Note: the PDK is modified. The flow below ran on ASAP7 with modified .lib files, in which the cells' delays, pin capacitances and power were randomly rescaled. The results are therefore not those of the original ASAP7. The other PDK files (.lef, .gds, wire RC) are unchanged.

File: config.mk
export PLATFORM = asap7
export DESIGN_NAME = rv_alu_seq
export DESIGN_NICKNAME = d
export VERILOG_FILES = /design/src/rtl/rv_alu_seq.sv
export SDC_FILE = /design/constraint.sdc
export NUM_CORES = 1
export LEC_CHECK = 0
export BUFFER_PORTS_ARGS = -buffer_cell BUFx2_ASAP7_75t_R
export CORE_MARGIN = 2
export CORE_UTILIZATION = 63
export CORNER = WC
export DETAILED_ROUTE_END_ITERATION = 6
export HOLD_SLACK_MARGIN = 15.0
export PLACE_DENSITY = 0.95
export SYNTH_ARGS = -nofsm -noshare
export SYNTH_HDL_FRONTEND = slang
export SYNTH_SLANG_ARGS = --single-unit
export TNS_END_PERCENT = 1
export WC_NLDM_LIB_FILES = /design/modified/asap7sc7p5t_AO_RVT_SS_nldm_211120.lib /design/modified/asap7sc7p5t_INVBUF_RVT_SS_nldm_220122.lib /design/modified/asap7sc7p5t_OA_RVT_SS_nldm_211120.lib /design/modified/asap7sc7p5t_SIMPLE_RVT_SS_nldm_211120.lib /design/modified/asap7sc7p5t_SEQ_RVT_SS_nldm_220123.lib
File: constraint.sdc
# times in ps, capacitances in fF
create_clock -name clk -period 1140 [get_ports clk]
set_input_delay 114 -clock clk [delete_from_list [all_inputs] [get_ports clk]]
set_output_delay 114 -clock clk [all_outputs]
set_load 10 [all_outputs]
File: src/rtl/rv_alu_seq.sv
// rv_alu_seq: registered RV32I ALU with valid/ready handshake.
// Define RV_ALU_MULDIV_EN to add iterative RV32M multiply/divide.
module rv_alu_seq #(
  parameter int XLEN = 32
) (
  input  logic            clk,
  input  logic            rst_n,
  input  logic            in_valid,
  output logic            in_ready,
  input  logic [4:0]      op,
  input  logic [XLEN-1:0] a,
  input  logic [XLEN-1:0] b,
  output logic            out_valid,
  input  logic            out_ready,
  output logic [XLEN-1:0] result
);

  localparam int SHW = $clog2(XLEN);

  localparam logic [1:0] IDLE = 2'd0;
  localparam logic [1:0] BUSY = 2'd1;
  localparam logic [1:0] DONE = 2'd2;

  logic [1:0]      state;
  logic [XLEN-1:0] base_res;
  logic [SHW-1:0]  sh;
  logic            accept;

  assign sh        = b[SHW-1:0];
  assign in_ready  = (state == IDLE) || ((state == DONE) && out_ready);
  assign out_valid = (state == DONE);
  assign accept    = in_valid && in_ready;

  // Single-cycle base ALU; unknown codes give zero
  always_comb begin
    base_res = '0;
    case (op)
      5'd0: base_res = a + b;
      5'd1: base_res = a - b;
      5'd2: base_res = a << sh;
      5'd3: base_res = {{(XLEN-1){1'b0}}, $signed(a) < $signed(b)};
      5'd4: base_res = {{(XLEN-1){1'b0}}, a < b};
      5'd5: base_res = a ^ b;
      5'd6: base_res = a >> sh;
      5'd7: base_res = XLEN'($signed(a) >>> sh);
      5'd8: base_res = a | b;
      5'd9: base_res = a & b;
      default: base_res = '0;
    endcase
  end

`ifdef RV_ALU_MULDIV_EN
  logic [2*XLEN-1:0] p;
  logic [2*XLEN-1:0] nxt_p;
  logic [2*XLEN-1:0] prod;
  logic [XLEN-1:0]   m;
  logic [XLEN-1:0]   amag;
  logic [XLEN-1:0]   bmag;
  logic [XLEN-1:0]   q;
  logic [XLEN-1:0]   r;
  logic [XLEN-1:0]   m_res;
  logic [XLEN:0]     sum;
  logic [XLEN:0]     rs;
  logic [SHW-1:0]    cnt;
  logic [4:0]        mop;
  logic              neg;
  logic              neg_in;
  logic              sa;
  logic              sb;
  logic              is_m;
  logic              is_div;

  assign is_m   = (op >= 5'd10) && (op <= 5'd17);
  assign is_div = (op >= 5'd14);

  // Operand sign handling at accept
  always_comb begin
    sa     = 1'b0;
    sb     = 1'b0;
    neg_in = 1'b0;
    case (op)
      5'd11: begin
        sa     = a[XLEN-1];
        sb     = b[XLEN-1];
        neg_in = a[XLEN-1] ^ b[XLEN-1];
      end
      5'd12: begin
        sa     = a[XLEN-1];
        neg_in = a[XLEN-1];
      end
      5'd14: begin
        sa     = a[XLEN-1];
        sb     = b[XLEN-1];
        neg_in = (a[XLEN-1] ^ b[XLEN-1]) && (b != '0);
      end
      5'd16: begin
        sa     = a[XLEN-1];
        sb     = b[XLEN-1];
        neg_in = a[XLEN-1];
      end
      default: ;
    endcase
    amag = sa ? -a : a;
    bmag = sb ? -b : b;
  end

  // One shift-add or restoring-subtract step
  always_comb begin
    sum = {1'b0, p[2*XLEN-1:XLEN]} + (p[0] ? {1'b0, m} : '0);
    rs  = {p[2*XLEN-1:XLEN], p[XLEN-1]};
    if (mop >= 5'd14) begin
      if (rs >= {1'b0, m})
        nxt_p = {XLEN'(rs - {1'b0, m}), p[XLEN-2:0], 1'b1};
      else
        nxt_p = {rs[XLEN-1:0], p[XLEN-2:0], 1'b0};
    end else begin
      nxt_p = {sum, p[XLEN-1:1]};
    end
  end

  // Sign-corrected M result from the final step
  always_comb begin
    prod  = neg ? -nxt_p : nxt_p;
    q     = nxt_p[XLEN-1:0];
    r     = nxt_p[2*XLEN-1:XLEN];
    m_res = '0;
    case (mop)
      5'd10:               m_res = prod[XLEN-1:0];
      5'd11, 5'd12, 5'd13: m_res = prod[2*XLEN-1:XLEN];
      5'd14, 5'd15:        m_res = neg ? -q : q;
      default:             m_res = neg ? -r : r;
    endcase
  end
`endif

  // Handshake FSM and result register
  always_ff @(posedge clk or negedge rst_n) begin
    if (!rst_n) begin
      state  <= IDLE;
      result <= '0;
`ifdef RV_ALU_MULDIV_EN
      p      <= '0;
      m      <= '0;
      cnt    <= '0;
      mop    <= '0;
      neg    <= 1'b0;
`endif
    end else begin
      case (state)
        BUSY: begin
`ifdef RV_ALU_MULDIV_EN
          p   <= nxt_p;
          cnt <= cnt + 1'b1;
          if (cnt == SHW'(XLEN-1)) begin
            result <= m_res;
            state  <= DONE;
          end
`else
          state <= IDLE;
`endif
        end
        default: begin
          if (accept) begin
`ifdef RV_ALU_MULDIV_EN
            if (is_m) begin
              mop   <= op;
              neg   <= neg_in;
              cnt   <= '0;
              state <= BUSY;
              if (is_div) begin
                p <= {{XLEN{1'b0}}, amag};
                m <= bmag;
              end else begin
                p <= {{XLEN{1'b0}}, bmag};
                m <= amag;
              end
            end else
`endif
            begin
              result <= base_res;
              state  <= DONE;
            end
          end else if (state != DONE || out_ready) begin
            state <= IDLE;
          end
        end
      endcase
    end
  end

endmodule

File: asap7_excerpts/config.mk
# From asap7/config.mk (excerpt)
# The design's config.mk overrides what is set with ?=.
export DONT_USE_CELLS          = *x1p*_ASAP7* *xp*_ASAP7*
export DONT_USE_CELLS          += SDF* ICG*
export IO_PLACER_H             ?= M4
export IO_PLACER_V             ?= M5
export PLACE_DENSITY ?= 0.60
export MIN_ROUTING_LAYER       ?= M2
export MIN_CLK_ROUTING_LAYER   ?= M4
export MAX_ROUTING_LAYER       ?= M7
File: asap7_excerpts/tech.lef
# From asap7/lef/asap7_tech_1x_201209.lef (excerpt)
LAYER M1
  TYPE ROUTING ;
  DIRECTION VERTICAL ;
  PITCH 0.036 ;
  WIDTH 0.018 ;
END M1
LAYER M2
  TYPE ROUTING ;
  DIRECTION HORIZONTAL ;
  WIDTH 0.018 ;
  PITCH 0.045 0.036 ;
END M2
LAYER M3
  TYPE ROUTING ;
  DIRECTION VERTICAL ;
  PITCH 0.036 ;
  WIDTH 0.018 ;
END M3
LAYER M4
  TYPE ROUTING ;
  DIRECTION HORIZONTAL ;
  PITCH 0.048 ;
  WIDTH 0.024 ;
END M4
LAYER M5
  TYPE ROUTING ;
  DIRECTION VERTICAL ;
  PITCH 0.048 ;
  WIDTH 0.024 ;
END M5
LAYER M6
  TYPE ROUTING ;
  DIRECTION HORIZONTAL ;
  PITCH 0.064 ;
  WIDTH 0.032 ;
END M6
LAYER M7
  TYPE ROUTING ;
  DIRECTION VERTICAL ;
  PITCH 0.064 ;
  WIDTH 0.032 ;
  TYPE ROUTING ;
  DIRECTION VERTICAL ;
END M7
# From asap7/lef/asap7sc7p5t_28_R_1x_220121a.lef (excerpt)
SITE asap7sc7p5t
  CLASS CORE ;
  SIZE 0.054 BY 0.270 ;
END asap7sc7p5t
File: asap7_excerpts/setRC.tcl
# From asap7/setRC.tcl (excerpt)
# Resistance in kohm and capacitance in fF, per um of wire. Final timing uses extracted values instead.
set_layer_rc -layer M2 -resistance 4.62311E-02 -capacitance 1.84542E-01
set_layer_rc -layer M3 -resistance 3.63251E-02 -capacitance 1.53955E-01
set_layer_rc -layer M4 -resistance 2.03083E-02 -capacitance 1.89434E-01
set_layer_rc -layer M5 -resistance 1.93005E-02 -capacitance 1.71593E-01
set_layer_rc -layer M6 -resistance 1.18619E-02 -capacitance 1.76146E-01
set_layer_rc -layer M7 -resistance 1.25311E-02 -capacitance 1.47030E-01
set_wire_rc -signal -resistance 3.23151E-02 -capacitance 1.73323E-01
set_wire_rc -clock -resistance 5.13971E-02 -capacitance 1.44549E-01
File: asap7_excerpts/modified/cells.lib
/* Modified .lib (not the original ASAP7 values) */
/* An excerpt, not the whole library; the values are the modified ones that the flow read. It holds,
   for a selection of cell families, the type with the most instances after synthesis of the first
   run. Some cells of the worst setup path after layout of the first run are included. Delay tables
   are given for some arcs of that path, cut to the rows and columns near its slews and loads. Of an
   arc's conditions, only those that set its delay on the path are kept. The other tables are
   samples, cut to their first index points. All files have the units and conditions of the first.
   Everything else is left out. */
/* /design/modified/asap7sc7p5t_AO_RVT_SS_nldm_211120.lib (modified) */
library (asap7sc7p5t_AO_RVT_SS_nldm_211120) {
  delay_model : table_lookup;
  capacitive_load_unit (1,ff);
  leakage_power_unit : "1pW";
  time_unit : "1ps";
  voltage_unit : "1V";
  nom_voltage : 0.63;
  lu_table_template (delay_template_7x7_x1) {
    variable_1 : input_net_transition;
    variable_2 : total_output_net_capacitance;
  }
  power_lut_template (power_template_7x7_x1) {
    variable_1 : input_transition_time;
    variable_2 : total_output_net_capacitance;
  }
  cell (AO21x1_ASAP7_75t_R) {
    area : 0.08748;
    leakage_power () {
      value : 574.405;
    }
    pin (Y) {
      direction : output;
      function : "(A1 * A2) + (B)";
      max_capacitance : 46.08;
      internal_power () {
        related_pin : "B";
        when : "(!A1 * !A2)";
        rise_power (power_template_7x7_x1) {
          index_1 ("5, 10");
          index_2 ("0.72, 1.44, 2.88");
          values ( \
            "0.073485, 0.0758956, 0.0777379", \
            "0.0713564, 0.0738603, 0.0758767" \
          );
        }
      }
    }
    pin (A1) {
      direction : input;
      capacitance : 0.751179;
    }
    pin (A2) {
      direction : input;
      capacitance : 0.771248;
    }
    pin (B) {
      direction : input;
      capacitance : 0.772546;
    }
  }
  cell (AO221x1_ASAP7_75t_R) {
    area : 0.1458;
    pin (Y) {
      direction : output;
      function : "(A1 * A2) + (B1 * B2) + (C)";
      max_capacitance : 46.08;
      timing () {
        related_pin : "C";
        timing_sense : positive_unate;
        timing_type : combinational;
        when : "(A1 * !A2 * !B1 * !B2)";
        cell_rise (delay_template_7x7_x1) {
          index_1 ("5, 10, 20");
          index_2 ("0.72, 1.44");
          values ( \
            "30.4276, 36.6603", \
            "32.7192, 38.9102", \
            "37.1926, 43.4104" \
          );
        }
      }
    }
    pin (A1) {
      direction : input;
      capacitance : 0.638246;
    }
    pin (A2) {
      direction : input;
      capacitance : 0.590815;
    }
    pin (B1) {
      direction : input;
      capacitance : 0.706138;
    }
    pin (B2) {
      direction : input;
      capacitance : 0.658549;
    }
    pin (C) {
      direction : input;
      capacitance : 0.653927;
    }
  }
}
/* /design/modified/asap7sc7p5t_INVBUF_RVT_SS_nldm_220122.lib (modified) */
library (asap7sc7p5t_INVBUF_RVT_SS_nldm_211120) {
  lu_table_template (delay_template_7x7_x1) {
    variable_1 : input_net_transition;
    variable_2 : total_output_net_capacitance;
  }
  cell (BUFx2_ASAP7_75t_R) {
    area : 0.0729;
    leakage_power () {
      value : 1037.25;
    }
    pin (Y) {
      direction : output;
      function : "A";
      max_capacitance : 92.16;
      timing () {
        related_pin : "A";
        timing_sense : positive_unate;
        timing_type : combinational;
        cell_rise (delay_template_7x7_x1) {
          index_1 ("5, 10, 20");
          index_2 ("11.52, 23.04");
          values ( \
            "56.306, 92.1658", \
            "58.152, 93.9338", \
            "61.6241, 97.5151" \
          );
        }
      }
    }
    pin (A) {
      direction : input;
      capacitance : 0.714165;
    }
  }
  cell (INVx1_ASAP7_75t_R) {
    area : 0.04374;
    leakage_power () {
      value : 537.44;
    }
    pin (Y) {
      direction : output;
      function : "!A";
      max_capacitance : 46.08;
      timing () {
        related_pin : "A";
        timing_sense : negative_unate;
        timing_type : combinational;
        cell_rise (delay_template_7x7_x1) {
          index_1 ("20, 40, 80");
          index_2 ("0.72, 1.44");
          values ( \
            "18.4041, 24.2348", \
            "24.4029, 32.4597", \
            "32.3432, 43.5618" \
          );
        }
      }
    }
    pin (A) {
      direction : input;
      capacitance : 0.798697;
    }
  }
}
/* /design/modified/asap7sc7p5t_OA_RVT_SS_nldm_211120.lib (modified) */
library (asap7sc7p5t_OA_RVT_SS_nldm_211120) {
  lu_table_template (delay_template_7x7_x1) {
    variable_1 : input_net_transition;
    variable_2 : total_output_net_capacitance;
  }
  power_lut_template (power_template_7x7_x1) {
    variable_1 : input_transition_time;
    variable_2 : total_output_net_capacitance;
  }
  cell (OA211x2_ASAP7_75t_R) {
    area : 0.11664;
    leakage_power () {
      value : 1099.91;
    }
    pin (Y) {
      direction : output;
      function : "(A1 * B * C) + (A2 * B * C)";
      max_capacitance : 92.16;
      timing () {
        related_pin : "A1";
        timing_sense : positive_unate;
        timing_type : combinational;
        cell_rise (delay_template_7x7_x1) {
          index_1 ("5, 10, 20");
          index_2 ("1.44, 2.88");
          values ( \
            "31.7805, 37.2611", \
            "32.946, 38.4131", \
            "35.4335, 40.9166" \
          );
        }
      }
      internal_power () {
        related_pin : "C";
        when : "(!A1 * A2 * B)";
        rise_power (power_template_7x7_x1) {
          index_1 ("5, 10, 20");
          index_2 ("1.44, 2.88, 5.76");
          values ( \
            "0.138436, 0.142064, 0.147222", \
            "0.137785, 0.141423, 0.146629", \
            "0.136639, 0.140566, 0.145699" \
          );
        }
      }
    }
    pin (A1) {
      direction : input;
      capacitance : 0.656151;
    }
    pin (A2) {
      direction : input;
      capacitance : 0.698034;
    }
    pin (B) {
      direction : input;
      capacitance : 0.529166;
    }
    pin (C) {
      direction : input;
      capacitance : 0.543976;
    }
  }
}
/* /design/modified/asap7sc7p5t_SIMPLE_RVT_SS_nldm_211120.lib (modified) */
library (asap7sc7p5t_SIMPLE_RVT_SS_nldm_211120) {
  lu_table_template (delay_template_7x7_x1) {
    variable_1 : input_net_transition;
    variable_2 : total_output_net_capacitance;
  }
  cell (AND2x2_ASAP7_75t_R) {
    area : 0.08748;
    leakage_power () {
      value : 1422.83;
    }
    pin (Y) {
      direction : output;
      function : "(A * B)";
      max_capacitance : 92.16;
    }
    pin (A) {
      direction : input;
      capacitance : 0.545945;
    }
    pin (B) {
      direction : input;
      capacitance : 0.598273;
    }
  }
  cell (AND5x1_ASAP7_75t_R) {
    area : 0.11664;
    pin (Y) {
      direction : output;
      function : "(A * B * C * D * E)";
      max_capacitance : 368.64;
      timing () {
        related_pin : "D";
        timing_sense : positive_unate;
        timing_type : combinational;
        cell_rise (delay_template_7x7_x1) {
          index_1 ("20, 40");
          index_2 ("5.76, 11.52");
          values ( \
            "112.267, 157.216", \
            "116.568, 161.525" \
          );
        }
      }
    }
    pin (A) {
      direction : input;
      capacitance : 0.586849;
    }
    pin (B) {
      direction : input;
      capacitance : 0.528365;
    }
    pin (C) {
      direction : input;
      capacitance : 0.52675;
    }
    pin (D) {
      direction : input;
      capacitance : 0.526398;
    }
    pin (E) {
      direction : input;
      capacitance : 0.572783;
    }
  }
  cell (MAJx2_ASAP7_75t_R) {
    area : 0.13122;
    leakage_power () {
      value : 1291.51;
    }
    pin (Y) {
      direction : output;
      function : "(A * B) + (A * C) + (B * C)";
      max_capacitance : 92.16;
      timing () {
        related_pin : "C";
        timing_sense : positive_unate;
        timing_type : combinational;
        when : "(A * !B)";
        cell_rise (delay_template_7x7_x1) {
          index_1 ("5, 10, 20, 40, 80");
          index_2 ("1.44, 2.88");
          values ( \
            "29.8497, 35.1812", \
            "31.3716, 36.7163", \
            "34.0274, 39.3711", \
            "38.8683, 44.182", \
            "46.7052, 52.1743" \
          );
        }
      }
    }
    pin (A) {
      direction : input;
      capacitance : 0.633703;
    }
    pin (B) {
      direction : input;
      capacitance : 1.1927;
    }
    pin (C) {
      direction : input;
      capacitance : 1.00619;
    }
  }
  cell (NAND2x1_ASAP7_75t_R) {
    area : 0.08748;
    leakage_power () {
      value : 489.552;
    }
    pin (Y) {
      direction : output;
      function : "(!A) + (!B)";
      max_capacitance : 46.08;
      timing () {
        related_pin : "A";
        timing_sense : negative_unate;
        timing_type : combinational;
        cell_rise (delay_template_7x7_x1) {
          index_1 ("20, 40, 80");
          index_2 ("0.72, 1.44");
          values ( \
            "23.777, 29.3913", \
            "31.6453, 38.0752", \
            "42.7275, 51.5033" \
          );
        }
      }
    }
    pin (A) {
      direction : input;
      capacitance : 1.29486;
    }
    pin (B) {
      direction : input;
      capacitance : 1.29422;
    }
  }
  cell (NOR2x1_ASAP7_75t_R) {
    area : 0.08748;
    leakage_power () {
      value : 743.892;
    }
    pin (Y) {
      direction : output;
      function : "(!A * !B)";
      max_capacitance : 46.08;
      timing () {
        related_pin : "A";
        timing_sense : negative_unate;
        timing_type : combinational;
        cell_rise (delay_template_7x7_x1) {
          index_1 ("5, 10, 20");
          index_2 ("0.72, 1.44, 2.88");
          values ( \
            "12.2713, 16.3634, 24.4583", \
            "13.7076, 17.83, 25.9582", \
            "16.1939, 20.3472, 28.5248" \
          );
        }
      }
    }
    pin (A) {
      direction : input;
      capacitance : 1.16585;
    }
    pin (B) {
      direction : input;
      capacitance : 1.18501;
    }
  }
  cell (OR3x1_ASAP7_75t_R) {
    area : 0.08748;
    leakage_power () {
      value : 697.009;
    }
    pin (Y) {
      direction : output;
      function : "(A) + (B) + (C)";
      max_capacitance : 46.08;
      timing () {
        related_pin : "B";
        timing_sense : positive_unate;
        timing_type : combinational;
        cell_rise (delay_template_7x7_x1) {
          index_1 ("20, 40");
          index_2 ("0.72, 1.44");
          values ( \
            "17.8975, 21.3815", \
            "22.0743, 25.6184" \
          );
        }
      }
    }
    pin (A) {
      direction : input;
      capacitance : 0.757867;
    }
    pin (B) {
      direction : input;
      capacitance : 0.705046;
    }
    pin (C) {
      direction : input;
      capacitance : 0.705765;
    }
  }
  cell (TIEHIx1_ASAP7_75t_R) {
    area : 0.04374;
    leakage_power () {
      value : 0.710968;
    }
    pin (H) {
      direction : output;
      function : "1";
    }
  }
  cell (XNOR2x2_ASAP7_75t_R) {
    area : 0.16038;
    pin (Y) {
      direction : output;
      function : "(A * B) + (!A * !B)";
      max_capacitance : 92.16;
      timing () {
        related_pin : "B";
        timing_sense : negative_unate;
        timing_type : combinational;
        when : "!A";
        cell_fall (delay_template_7x7_x1) {
          index_1 ("80, 160");
          index_2 ("5.76, 11.52");
          values ( \
            "92.9087, 110.115", \
            "105.851, 122.955" \
          );
        }
      }
    }
    pin (A) {
      direction : input;
      capacitance : 0.947301;
    }
    pin (B) {
      direction : input;
      capacitance : 0.901731;
    }
  }
  cell (XOR2x2_ASAP7_75t_R) {
    area : 0.16038;
    leakage_power () {
      value : 1349.53;
    }
    pin (Y) {
      direction : output;
      function : "(A * !B) + (!A * B)";
      max_capacitance : 92.16;
    }
    pin (A) {
      direction : input;
      capacitance : 0.889618;
    }
    pin (B) {
      direction : input;
      capacitance : 0.946214;
    }
  }
}
/* /design/modified/asap7sc7p5t_SEQ_RVT_SS_nldm_220123.lib (modified) */
library (asap7sc7p5t_SEQ_RVT_SS_nldm_220123) {
  lu_table_template (delay_template_7x7) {
    variable_1 : input_net_transition;
    variable_2 : total_output_net_capacitance;
  }
  power_lut_template (passive_power_template_7x1) {
    variable_1 : input_transition_time;
  }
  cell (DFFASRHQNx1_ASAP7_75t_R) {
    area : 0.37908;
    leakage_power () {
      value : 1441.58;
    }
    pin (QN) {
      direction : output;
      function : "IQN";
      max_capacitance : 46.08;
      timing () {
        related_pin : "CLK";
        timing_sense : non_unate;
        timing_type : rising_edge;
        cell_rise (delay_template_7x7) {
          index_1 ("5, 10, 20");
          index_2 ("0.72, 1.44, 2.88");
          values ( \
            "64.0994, 71.0106, 82.4707", \
            "65.6651, 72.5888, 84.0456", \
            "68.8257, 75.756, 87.2143" \
          );
        }
      }
    }
    pin (CLK) {
      direction : input;
      capacitance : 0.590216;
      internal_power () {
        when : "(!D * !RESETN * !SETN * !QN)";
        rise_power (passive_power_template_7x1) {
          index_1 ("5, 10");
          values ( \
            "0.244108, 0.2423" \
          );
        }
      }
    }
    pin (D) {
      direction : input;
      capacitance : 0.717823;
    }
    pin (RESETN) {
      direction : input;
      capacitance : 0.957474;
    }
    pin (SETN) {
      direction : input;
      capacitance : 1.39592;
    }
    ff (IQN,IQNN) {
      clear : "!SETN";
      clocked_on : "CLK";
      next_state : "!D";
      preset : "!RESETN";
    }
  }
}
# results with the modified .lib
The excerpt's cells in the synthesized netlist of the first run
{ "synth_cells_by_type": {"columns": ["cell_type", "count", "area_um2"], "rows": [
  ["AO21x1", 203, 17.758],
  ["INVx1", 143, 6.255],
  ["OA211x2", 120, 13.997],
  ["AND2x2", 120, 10.498],
  ["BUFx2", 112, 8.165],
  ["NAND2x1", 110, 9.623],
  ["OR3x1", 67, 5.861],
  ["MAJx2", 58, 7.611],
  ["NOR2x1", 58, 5.074],
  ["XOR2x2", 34, 5.453],
  ["DFFASRHQNx1", 33, 12.510],
  ["XNOR2x2", 28, 4.491],
  ["AO221x1", 22, 3.208],
  ["AND5x1", 2, 0.233],
  ["TIEHIx1", 1, 0.044],
  ["other types (34)", 450, 53.946],
  ["all cells", 1561, 164.725]
]} }

Slew, load and delay along the final worst setup path of the first run
Extracted parasitics: loads include the wires, and delays are computed at the effective capacitance, not at the whole load.
{ "layout_path_start": {"kind": "input-to-reg", "port_arrival_ps": 114.0} }
{ "layout_arcs": {"columns": ["cell_type", "pins", "edges", "input_wire_delay_ps", "input_slew_ps", "fanout", "output_load_fF", "arc_delay_ps"], "rows": [
  ["BUFx2", "A -> Y", "rise -> rise", 0.1, 0.3, 11, 11.73, 54.1],
  ["XNOR2x2", "B -> Y", "rise -> fall", 1.8, 90.5, 8, 7.67, 100.0],
  ["AND2x2", "B -> Y", "fall -> fall", 0.5, 57.3, 2, 1.49, 54.6],
  ["AO32x1", "A1 -> Y", "fall -> fall", 0.1, 22.1, 3, 4.23, 78.8],
  ["AO221x1", "B1 -> Y", "fall -> fall", 0.4, 65.9, 2, 2.19, 80.4],
  ["AO221x1", "C -> Y", "fall -> fall", 0.2, 42.4, 1, 1.54, 71.4],
  ["AO211x2", "C -> Y", "fall -> fall", 0.2, 33.8, 2, 3.37, 58.7],
  ["NAND2x1", "A -> Y", "fall -> rise", 0.7, 33.0, 1, 1.10, 32.2],
  ["MAJx2", "C -> Y", "rise -> rise", 0.1, 45.4, 2, 2.00, 41.9],
  ["MAJx2", "C -> Y", "rise -> rise", 0.2, 24.0, 1, 1.09, 33.7],
  ["MAJx2", "C -> Y", "rise -> rise", 0.1, 18.5, 1, 1.96, 35.5],
  ["FAx1", "CI -> CON", "rise -> fall", 0.2, 23.7, 1, 1.09, 26.8],
  ["INVx1", "A -> Y", "fall -> rise", 0.1, 49.6, 1, 0.66, 25.6],
  ["AND5x1", "D -> Y", "rise -> rise", 0.1, 29.4, 1, 0.90, 76.3],
  ["OR3x1", "B -> Y", "rise -> rise", 0.1, 34.9, 1, 0.73, 21.0],
  ["AO221x1", "C -> Y", "rise -> rise", 0.1, 14.4, 1, 1.00, 37.1],
  ["INVx1", "A -> Y", "rise -> fall", 0.1, 33.6, 1, 0.64, 19.2],
  ["AO32x1", "A2 -> Y", "fall -> fall", 0.0, 18.5, 1, 0.83, 55.9],
  ["INVx1", "A -> Y", "fall -> rise", 0.0, 27.3, 1, 0.78, 21.1]
]} }
{ "layout_capture": {"t_arrival_ps": 1043.5, "required_ps": 1201.7, "slack_ps": 158.2} }

# results with the modified .lib
==> metrics.csv, run 1 <==
stage,metric,value,unit
outcome,status,"complete, no violations",
global_route,grt_pass1_vias,13494,
global_route,grt_max_degree,87,
synthesis,seq_area_frac_synth,0.0759,
power,powerDensity,1440,nW/µm²
clocking,cts_buffers,5,
clocking,htree_levels,2,
sta,rsz0062_at_grt,false,
global_route,grt_pass1_wl,7.48,mm
cells_and_area,multi_input_area,136,µm²
floorplanning,ioPinCount,107,
critical_path,slowest_delay,100,ps
critical_path,crit_path_top_delay_cell,XNOR2x2,
critical_path,rr_startpoint,state[1],
synthesis,synthTopCellsByCount,"AO21x1 (203), INVx1 (143), AND2x2 (120), OA211x2 (120), OA21x2 (117)",
sta,holdWs,38.6,ps
sta,skew,4.29,ps
clocking,postCtsResizedCells,0,
routing,drtAntennaViolNets,0,
routing,post_drt_wl_per_cell,2.99,µm
clocking,cts_setup_buffers,0,
power,peakVddDrop,0.758,mV
synthesis,synth_top_area_cell,AO21x1,
global_route,grt_usage,0.142,
floorplanning,initial_core_util,0.643,
synthesis,ys_seq_elements,33,
sta,worst_pin_slew,313,ps
clocking,clk_pin_slew,45,ps
critical_path,timing.critical_path.buf_inv,4,
cells_and_area,drive_gt1_frac,0.450,
synthesis,yosysMostFrequentCell,AO21x1,
critical_path,crit_required,1202,ps
clocking,hold_buffers,0,
sta,relSlewSlack,0.0228,
floorplanning,dieHeight,20.2,µm
placement,place_congestion,0.697,
routing,wl,5.13,mm
critical_path,end_kind,register,
critical_path,crit_family,compound AO/OA/AOI/OAI gates,
synthesis,ys.flop_type,DFFASRHQNx1,
sta,finalCritPeriodShare,0.861,
cells_and_area,final_cells,1717,
cells_and_area,syn_to_final_growth,3.29,%
synthesis,synthCells,1561,
synthesis,ys_types,49,
floorplanning,die_w,20.2,µm
clocking,insertion_delay,87,ps
placement,hpwl,4.05,mm
synthesis,synth_top_area_frac,0.108,
critical_path,worstSetupStartpointType,input pin,
flow_run,maxCapViolCount,0,
critical_path,critPathMaxFanout,11,
routing,drt_iter0_drc,703,
worst_hold_path,min_path_type,input pin to asynchronous set/reset pin,
power,leakagePower,0.886,µW
synthesis,async_reset_ff_frac,1.00,
placement,numPortBuffers,106,
routing,post_drt_via_cell_ratio,9.46,
placement,placed_cells,1709,
sta,fmax,1020,MHz
floorplanning,fp.coreArea,256,µm²
floorplanning,rows,59,
routing,drtPass1Iterations,4,
cells_and_area,n_antenna_cell,0,
critical_path,reg2regPathDepth,9,
clocking,cts.sinks,33,
cells_and_area,final_nets,1674,
synthesis,synth_warnings,1,
clocking,clockRootBuffer,BUFx4,
global_route,overflow,0,
clocking,cts_tree,built,
synthesis,synth.avg_cell_area,0.106,µm²
floorplanning,die-area,407,µm²
sta,hold_viol,0,
synthesis,synthTopCellsByArea,"AO21x1 (11%), OA211x2 (8.5%), DFFASRHQNx1 (7.6%), OA21x2 (7.2%), AND2x2 (6.4%)",
sta,final_max_slew_viol_count,0,
routing,drcViolationCount,0,
critical_path,r2r_end,result[25],
cells_and_area,fill_cells,1203,
critical_path,path_class,input pin to register,
synthesis,syn-cell-area,165,µm²
sta,final-setup-viol-count,0,
critical_path,cp.arrival,1043,ps
sta,period_needed,982,ps
critical_path,crit_chain,"BUFx2, XNOR2x2, AND2x2, AO32x1, AO221x1, AO221x1, AO211x2, NAND2x1, MAJx2, MAJx2, MAJx2, FAx1, INVx1, AND5x1, OR3x1, AO221x1, INVx1, AO32x1, INVx1",
sta,tns,0,ps
routing,vias,16248,
cells_and_area,seq_area,12.5,µm²
critical_path,r2r_setup_slack,461,ps
clocking,cts.path.max_buffers,2,
## through the flow
step	power [µW]	setup WS, ps	util	instance area [µm²]
after CTS	240	169	0.664	170
final	244	158	0.664	170
after global routing	249	150	0.664	170
after floorplan	193	178	-	166
after global placement	217	92.2	0.660	169
after detailed placement	219	78.7	0.660	169
## worst max-delay path by stage
| stage | startpoint | slack, ps | cells after the start | to |
|---|---|---|---|---|
| after floorplan | a[18] | 178 | 19 | result[0] |
| after global placement | a[17] | 92 | 19 | result[0] |
| after detailed placement | a[17] | 79 | 19 | result[0] |
| after CTS | a[17] | 169 | 19 | result[0] |
| after global routing | a[17] | 150 | 19 | result[0] |
| final | a[17] | 158 | 19 | result[0] |
## final cells by class
type                            count  share of cell area
Clock buffer                        6             0.00403
Timing Repair Buffer              128              0.0577
Inverter                          144              0.0379
Clock inverter                      2            0.000943
Multi-Input combinational cell   1253               0.797
Sequential cell                    33              0.0735
Tap cell                          118              0.0202
Tie cell                           33             0.00848
## power by group
part / leakage [µW] / internal, µW / switching [µW]
logic: 0.848 / 67.8 / 117
registers: 0.0301 / 33.7 / 3.50
clock network: 0.00823 / 7.89 / 13.9
## sequential cells by signal, summed over array words and instances (netlist names)
register,count
result,32
state,1
## placed cells by master, fill, tap and decap left out, drive strengths merged, types with 6 or more instances in the layout
master	n
OR4	14
OAI22	13
MAJ	58
AND4	10
NAND2	110
AO32	16
DFFASRHQN	33
XNOR2	29
OAI21	46
AOI21	29
AOI211	18
AO31	6
AO221	23
AOI22	17
AO211	6
AO21	206
OA211	120
INV	146
AND2	121
XOR2	34
NOR2	58
OA21	117
AND3	28
TIEHI	33
OR3	67
OR2	49
BUF	134
OA22	27
## routing by layer
| layer | wire length [µm] | global-route usage | part of all wire | vias to the layer above |
|---|---|---|---|---|
| M7 | 14 | 0.00359 | 0.0027 | - |
| M6 | 31 | 0.000296 | 0.0060 | 4 |
| M5 | 300 | 0.0481 | 0.058 | 28 |
| M4 | 1100 | 0.0651 | 0.21 | 307 |
| M3 | 2310 | 0.275 | 0.45 | 2102 |
| M2 | 1380 | 0.305 | 0.27 | 8163 |
| M1 | - | - | - | 5644 |
## logic make-up (layout without fill, tap and decap cells)
| family | after synthesis | in the layout | share of synthesized area |
|---|---|---|---|
| AOI/OAI and AO/OA | 658 | 658 | 0.454 |
| and+or+nand+nor | 471 | 471 | 0.258 |
| buffers and inverters | 274 | 280 | 0.100 |
| xor gates and xnor gates | 63 | 63 | 0.0614 |
| adders and majority gates | 61 | 61 | 0.0499 |
| DFF | 33 | 33 | 0.0759 |
| other | 1 | 33 | 0.000266 |
Note: power is estimated with default switching activity, not from simulation.
==> inputs of run 2 (changes only) <==
--- a/config.mk
+++ b/config.mk
@@ -11,6 +11,7 @@
 export CORNER = WC
 export DETAILED_ROUTE_END_ITERATION = 6
 export HOLD_SLACK_MARGIN = 15.0
+export MAX_ROUTING_LAYER = M5
 export PLACE_DENSITY = 0.95
 export SYNTH_ARGS = -nofsm -noshare
 export SYNTH_HDL_FRONTEND = slang
==> constraint.sdc (replaced) <==
# times in ps, capacitances in fF
create_clock -name clk -period 1140 [get_ports clk]
set_input_delay 171 -clock clk [delete_from_list [all_inputs] [get_ports clk]]
set_output_delay 171 -clock clk [all_outputs]
set_load 10 [all_outputs]
# results with the modified .lib
==> run 2 against run 1 <==
Effect of this change:
- first-iteration DRC count fell by 2.3%
- critical path type unchanged
- routed wire length increased by 1.0%
- final area rose by 0.26%
- highest routed layer is now M5
- combinational power hardly changed
- critical path depth stayed put
- largest power group unchanged
- clock skew grew 2.3 ps
- worst hold slack improved by 44 ps
==> metrics.csv, run 2 (synthesis results as in run 1) <==
stage,metric,value,unit,change
outcome,status,"complete, no violations",,unchanged
cells_and_area,syn_to_final_growth,3.56,%,was 3.29%
sta,skew,6.56,ps,was 4.29 ps
cells_and_area,drive_gt1_frac,0.453,,was 0.450
power,peakVddDrop,0.868,mV,was 0.758 mV
global_route,overflow,0,,unchanged
cells_and_area,largestRegisters,"result (32), state (1)",,unchanged
routing,m2_length,1.33,mm,was 1.38 mm
global_route,grt_pass1_wl,7.59,mm,was 7.48 mm
placement,place_congestion,0.799,,was 0.697
clocking,cts.path.max_buffers,2,,unchanged
clocking,insertion_delay,89,ps,was 87 ps
cells_and_area,final_common_cell,AO21x1,,unchanged
clocking,cts.sinks,33,,unchanged
worst_hold_path,min_path_type,register to register,,was input pin to asynchronous set/reset pin
floorplanning,dieHeight,20.2,µm,unchanged
critical_path,end_kind,register,,unchanged
placement,placedInstanceArea,170,µm²,was 169 µm²
sta,relSlewSlack,0.101,,was 0.0228
routing,routed-wl-m4,1.17,mm,was 1.10 mm
clocking,clk_pin_slew,50,ps,was 45 ps
floorplanning,die-area,407,µm²,unchanged
sta,finalCritPeriodShare,0.881,,was 0.861
sta,final-setup-viol-count,0,,unchanged
global_route,grt_max_degree,86,,was 87
sta,fmax,996,MHz,was 1020 MHz
global_route,grt_pass1_vias,13788,,was 13494
cells_and_area,n_antenna_cell,0,,unchanged
floorplanning,die_w,20.2,µm,unchanged
power,leakagePower,0.888,µW,was 0.886 µW
cells_and_area,design_area,171,µm²,was 170 µm²
sta,holdWs,82.9,ps,was 38.6 ps
floorplanning,rows,59,,unchanged
clocking,cts_tree,built,,unchanged
routing,drt_iter0_drc,687,,was 703
cells_and_area,final_cell_mix,"AO21x1 (203), INVx1 (139), BUFx2 (122)",,"was AO21x1 (203), INVx1 (139), AND2x2 (120), OA211x2 (120), OA21x2 (117)"
global_route,grt_usage,0.187,,was 0.142
cells_and_area,top_register,result,,unchanged
clocking,htree_levels,2,,unchanged
routing,post_drt_wl_per_cell,3.01,µm,was 2.99 µm
cells_and_area,fill_cells,1189,,was 1203
sta,period_needed,1004,ps,was 982 ps
critical_path,crit_required,1203,ps,was 1202 ps
cells_and_area,final_nets,1681,,was 1674
clocking,postCtsResizedCells,0,,unchanged
floorplanning,fp.coreArea,256,µm²,unchanged
sta,hold_viol,0,,unchanged
placement,numPortBuffers,106,,unchanged
critical_path,critPathMaxFanout,8,,was 11
critical_path,path_class,input pin to register,,unchanged
power,powerDensity,1430,nW/µm²,was 1440 nW/µm²
routing,post_drt_via_cell_ratio,9.36,,was 9.46
critical_path,worstSetupStartpointType,input pin,,unchanged
sta,worst_pin_slew,288,ps,was 313 ps
routing,drcViolationCount,0,,unchanged
sta,tns,0,ps,unchanged
routing,drtPass1Iterations,4,,unchanged
clocking,cts_setup_buffers,0,,unchanged
routing,wl_m3,2.38,mm,was 2.31 mm
clocking,cts_buffers,5,,unchanged
routing,drtAntennaViolNets,0,,unchanged
clocking,clockRootBuffer,BUFx4,,unchanged
routing,wl,5.19,mm,was 5.13 mm
clocking,hold_buffers,0,,unchanged
critical_path,cp.arrival,1067,ps,was 1043 ps
floorplanning,initial_core_util,0.643,,unchanged
sta,final_max_slew_viol_count,0,,unchanged
floorplanning,ioPinCount,107,,unchanged
flow_run,maxCapViolCount,0,,unchanged
routing,vias,16144,,was 16248
placement,hpwl,4.11,mm,was 4.05 mm
cells_and_area,largest_reg_flops,32,,unchanged
sta,rsz0062_at_grt,false,,unchanged
run 2: worst max-delay path, cell delays in order:
cell and delay [ps]:
BUFx2 32, XNOR2x2 90, AND2x2 55, AO32x1 76, AO221x1 81, AO221x1 73, AO211x2 60, NAND2x1 33
MAJx2 42, MAJx2 34, MAJx2 35, FAx1 27, INVx1 25, AND5x1 76, OR3x1 21, AO221x1 36
INVx1 19, AO32x1 56, INVx1 21
run 2: layer usage:
layer	up-vias	global-route usage	share of wire
M1	5657	-	-
M2	8013	0.314	0.26
M3	2142	0.288	0.46
M4	332	0.0583	0.23
M5	0	0.0397	0.058
M6	0	-	0
M7	-	-	0
run 2: final cells by class:
class | instances | area (µm²) | share of cell area
Clock inverter | 3 | 0.262 | 0.00154
Tap cell | 118 | 3.44 | 0.0202
Sequential cell | 33 | 12.5 | 0.0733
Timing Repair Buffer | 135 | 10.3 | 0.0605
Inverter | 144 | 6.44 | 0.0378
Tie cell | 33 | 1.44 | 0.00846
Clock buffer | 5 | 0.510 | 0.00299
Multi-Input combinational cell | 1253 | 136 | 0.795
run 2: per-stage QoR:
stage / cells / setup slack [ps] / power, µW / util
floorplan: 1593 / 121 / 193 / -
finish: 1724 / 136 / 245 / 0.665
CTS: 1724 / 146 / 241 / 0.665
global placement: 1716 / 67.0 / 218 / 0.662
detailed placement: 1716 / 54.5 / 220 / 0.662
global route: 1724 / 121 / 249 / 0.665
run 2: final timing paths:
| kind | cells after the start | startpoint | slack [ps] | end |
|---|---|---|---|---|
| worst max-delay path | 19 | b[17] | 136 | result[0] |
| worst min-delay path | 1 | result[23] | 83 | result[23] |
| worst max register to register | 9 | state[1] | 468 | result[25] |
| max in group asynchronous | 2 | rst_n | 875 | result[8] |
| worst min register to register | 1 | result[23] | 83 | result[23] |
| min in group asynchronous | 1 | rst_n | 97 | result[25] |
run 2: power by group:
| part | switching (µW) | internal [µW] |
|---|---|---|
| sequential | 3.49 | 33.7 |
| clock | 15.1 | 6.42 |
| combinational | 117 | 68.0 |
| total | 136 | 108 |
==> inputs of run 3 (changes only) <==
--- a/config.mk
+++ b/config.mk
@@ -6,7 +6,6 @@
 export NUM_CORES = 1
 export LEC_CHECK = 0
 export BUFFER_PORTS_ARGS = -buffer_cell BUFx2_ASAP7_75t_R
-export CORE_MARGIN = 2
 export CORE_UTILIZATION = 63
 export CORNER = WC
 export DETAILED_ROUTE_END_ITERATION = 6
==> constraint.sdc (replaced) <==
# times in ps, capacitances in fF
create_clock -name clk -period 1140 [get_ports clk]
set_input_delay 57 -clock clk [delete_from_list [all_inputs] [get_ports clk]]
set_output_delay 57 -clock clk [all_outputs]
set_load 10 [all_outputs]
# results with the modified .lib
==> run 3 against run 2 <==
Effect of this change:
- final area down 0.29%
- critical endpoint unchanged
- via count down 0.31%
- flip-flop and latch count unchanged
- clock power about the same
- sequential power about the same
- final cell count down 0.35%
==> metrics.csv, run 3 (synthesis results as in run 1) <==
stage,metric,value,unit,change
routing,post_drt_via_cell_ratio,9.37,,was 9.36
floorplanning,dieHeight,18.2,µm,was 20.2 µm
clocking,cts.sinks,33,,unchanged
outcome,status,"complete, no violations",,unchanged
cells_and_area,final_util,0.664,,was 0.665
cells_and_area,syn_to_final_growth,3.26,%,was 3.56%
critical_path,crit_path_top_delay_cell,INVx4,,was XNOR2x2
power,peakVddDrop,0.928,mV,was 0.868 mV
routing,m2_length,1.33,mm,about the same
floorplanning,initial_core_util,0.643,,unchanged
routing,wl,5.09,mm,was 5.19 mm
cells_and_area,top_register,result,,unchanged
cells_and_area,fill_cells,1206,,was 1189
clocking,cts.path.max_buffers,2,,unchanged
power,combPwrFrac,0.759,,was 0.760
critical_path,reg2regPathDepth,9,,unchanged
clocking,cts_setup_buffers,0,,unchanged
cells_and_area,final_cell_mix,"AO21x1 (203), INVx1 (139), AND2x2 (120), OA211x2 (120), OA21x2 (117)",,"was AO21x1 (203), INVx1 (139), BUFx2 (122)"
power,p_total,244,µW,was 245 µW
floorplanning,die_w,18.2,µm,was 20.2 µm
clocking,clk_pin_slew,40,ps,was 50 ps
placement,hpwl,3.97,mm,was 4.11 mm
placement,placed_cells,1707,,was 1716
power,seqPwrFrac,0.152,,about the same
critical_path,crit_required,1202,ps,was 1203 ps
power,p_clk_frac,0.089,,was 0.088
clocking,htree_levels,2,,unchanged
routing,vias,16094,,was 16144
critical_path,slowest_delay,104,ps,was 90 ps
power,powerDensity,1440,nW/µm²,was 1430 nW/µm²
routing,routed-wl-m4,1.12,mm,was 1.17 mm
power,switching_share,0.549,,was 0.555
routing,drtAntennaViolNets,0,,unchanged
sta,tns,0,ps,unchanged
critical_path,path_class,input pin to register,,unchanged
floorplanning,ioPinCount,107,,unchanged
sta,rsz0062_at_grt,false,,unchanged
routing,wl_m3,2.34,mm,was 2.38 mm
sta,skew,5.41,ps,was 6.56 ps
placement,numPortBuffers,106,,unchanged
global_route,grt_usage,0.233,,was 0.187
cells_and_area,final_cells,1718,,was 1724
critical_path,critPathMaxFanout,42,,was 8
global_route,overflow,0,,unchanged
floorplanning,fp.coreArea,256,µm²,unchanged
routing,drt_iter0_drc,655,,was 687
critical_path,worstSetupStartpointType,input pin,,unchanged
sta,fmax,1070,MHz,was 996 MHz
sta,final-setup-viol-count,0,,unchanged
flow_run,maxCapViolCount,0,,unchanged
worst_hold_path,min_path_type,input pin to register,,was register to register
clocking,insertion_delay,87,ps,was 89 ps
routing,drtPass1Iterations,4,,unchanged
sta,worst_pin_slew,289,ps,was 288 ps
cells_and_area,largestRegisters,"result (32), state (1)",,unchanged
clocking,cts_tree,built,,unchanged
floorplanning,die-area,330,µm²,was 407 µm²
global_route,grt_pass1_wl,7.44,mm,was 7.59 mm
sta,final_max_slew_viol_count,0,,unchanged
routing,post_drt_wl_per_cell,2.96,µm,was 3.01 µm
power,leakagePower,0.884,µW,was 0.888 µW
critical_path,end_kind,register,,unchanged
placement,place_congestion,0.812,,was 0.799
clocking,clockRootBuffer,BUFx4,,unchanged
clocking,cts_buffers,5,,unchanged
cells_and_area,final_nets,1675,,was 1681
cells_and_area,n_antenna_cell,0,,unchanged
global_route,grt_max_degree,70,,was 86
routing,drcViolationCount,0,,unchanged
critical_path,cp.arrival,993,ps,was 1067 ps
power,power.internal,109,µW,was 108 µW
global_route,grt_pass1_vias,13780,,was 13788
cells_and_area,final_common_cell,AO21x1,,unchanged
sta,finalCritPeriodShare,0.817,,was 0.881
cells_and_area,largest_reg_flops,32,,unchanged
power,switchingPower,134,µW,was 136 µW
sta,relSlewSlack,0.0979,,was 0.101
sta,period_needed,931,ps,was 1004 ps
cells_and_area,drive_gt1_frac,0.451,,was 0.453
critical_path,crit_chain,"BUFx4, INVx4, NAND2x1, AO31x2, AOI211x1, OA21x2, AO211x2, NAND2x1, MAJx2, MAJx2, MAJx2, FAx1, INVx1, AND5x1, OR3x1, AO221x1, INVx1, AO32x1, INVx1",,"was BUFx2, XNOR2x2, AND2x2, AO32x1, AO221x1, AO221x1, AO211x2, NAND2x1, MAJx2, MAJx2, MAJx2, FAx1, INVx1, AND5x1, OR3x1, AO221x1, INVx1, AO32x1, INVx1"
sta,hold_viol,0,,unchanged
worst_hold_path,hold_depth,3,,was 1
floorplanning,rows,59,,unchanged
-- run 3: cell count changes in the layout (fill, tap and decap cells not counted) --
cell and delta:
INVx5 -1, BUFx2 -7, BUFx5 -1, BUFx8 +1, BUFx3 +4, BUFx6f -2
-- run 3: power groups by stage --
stage / combinational [µW] / sequential [µW] / clock [µW]
global route: 189 / 37.4 / 22.3
CTS: 182 / 37.1 / 21.3
detailed placement: 181 / 37.9 / 0
finish: 185 / 37.2 / 21.7
global placement: 179 / 37.9 / 0
floorplan: 156 / 37.2 / 0
-- run 3: per-layer routing --
layer,part of all wire,global-route usage
M2,0.26,0.381
M3,0.46,0.357
M4,0.22,0.0794
M5,0.059,0.0576
M6,0,-
M7,0,-
-- run 3: what timing repair did --
action	CTS	global route
hold buffers	3	0
hold endpoints to repair	15	0
gates resized for setup	0	0
-- run 3: metrics by stage --
| stage | cell area, µm² | worst slack (ps) | hold slack (ps) |
|---|---|---|---|
| 2_1_floorplan | 166 | 235 | 33.0 |
| 3_3_place_gp | 169 | 146 | 83.2 |
| 3_5_place_dp | 169 | 136 | 83.8 |
| 4_1_cts | 170 | 230 | 16.1 |
| 5_1_grt | 170 | 194 | 16.5 |
| 6_report | 170 | 209 | 14.4 |
-- run 3: cell type report --
class | count | area, µm² | share of cell area
multi-input cells | 1253 | 136 | 0.798
flip-flops and latches | 33 | 12.5 | 0.0735
repair buffers | 129 | 9.75 | 0.0573
inverters | 144 | 6.44 | 0.0379
well taps | 118 | 3.44 | 0.0202
tie cells | 33 | 1.44 | 0.00849
clock buffers | 6 | 0.685 | 0.00403
clock inverters | 2 | 0.160 | 0.000943
-- run 3: worst max-delay path, delay by kind of cell --
family                     cells  cell delay [ps]
AOI/OAI and AO/OA              6              332
buffers and inverters          5              254
and+or+nand+nor                4              190
adders and majority gates      4              137
-- run 3: path summary, 6_finish.rpt --
kind	end	slack, ps	start
worst max register to register	result[25]	467	state[1]
worst min register to register	result[9]	82	result[9]
max in group asynchronous	result[8]	1045	rst_n
worst min-delay path	state[1]	14	in_valid
worst max-delay path	result[0]	209	b[2]
min in group asynchronous	result[25]	33	rst_n
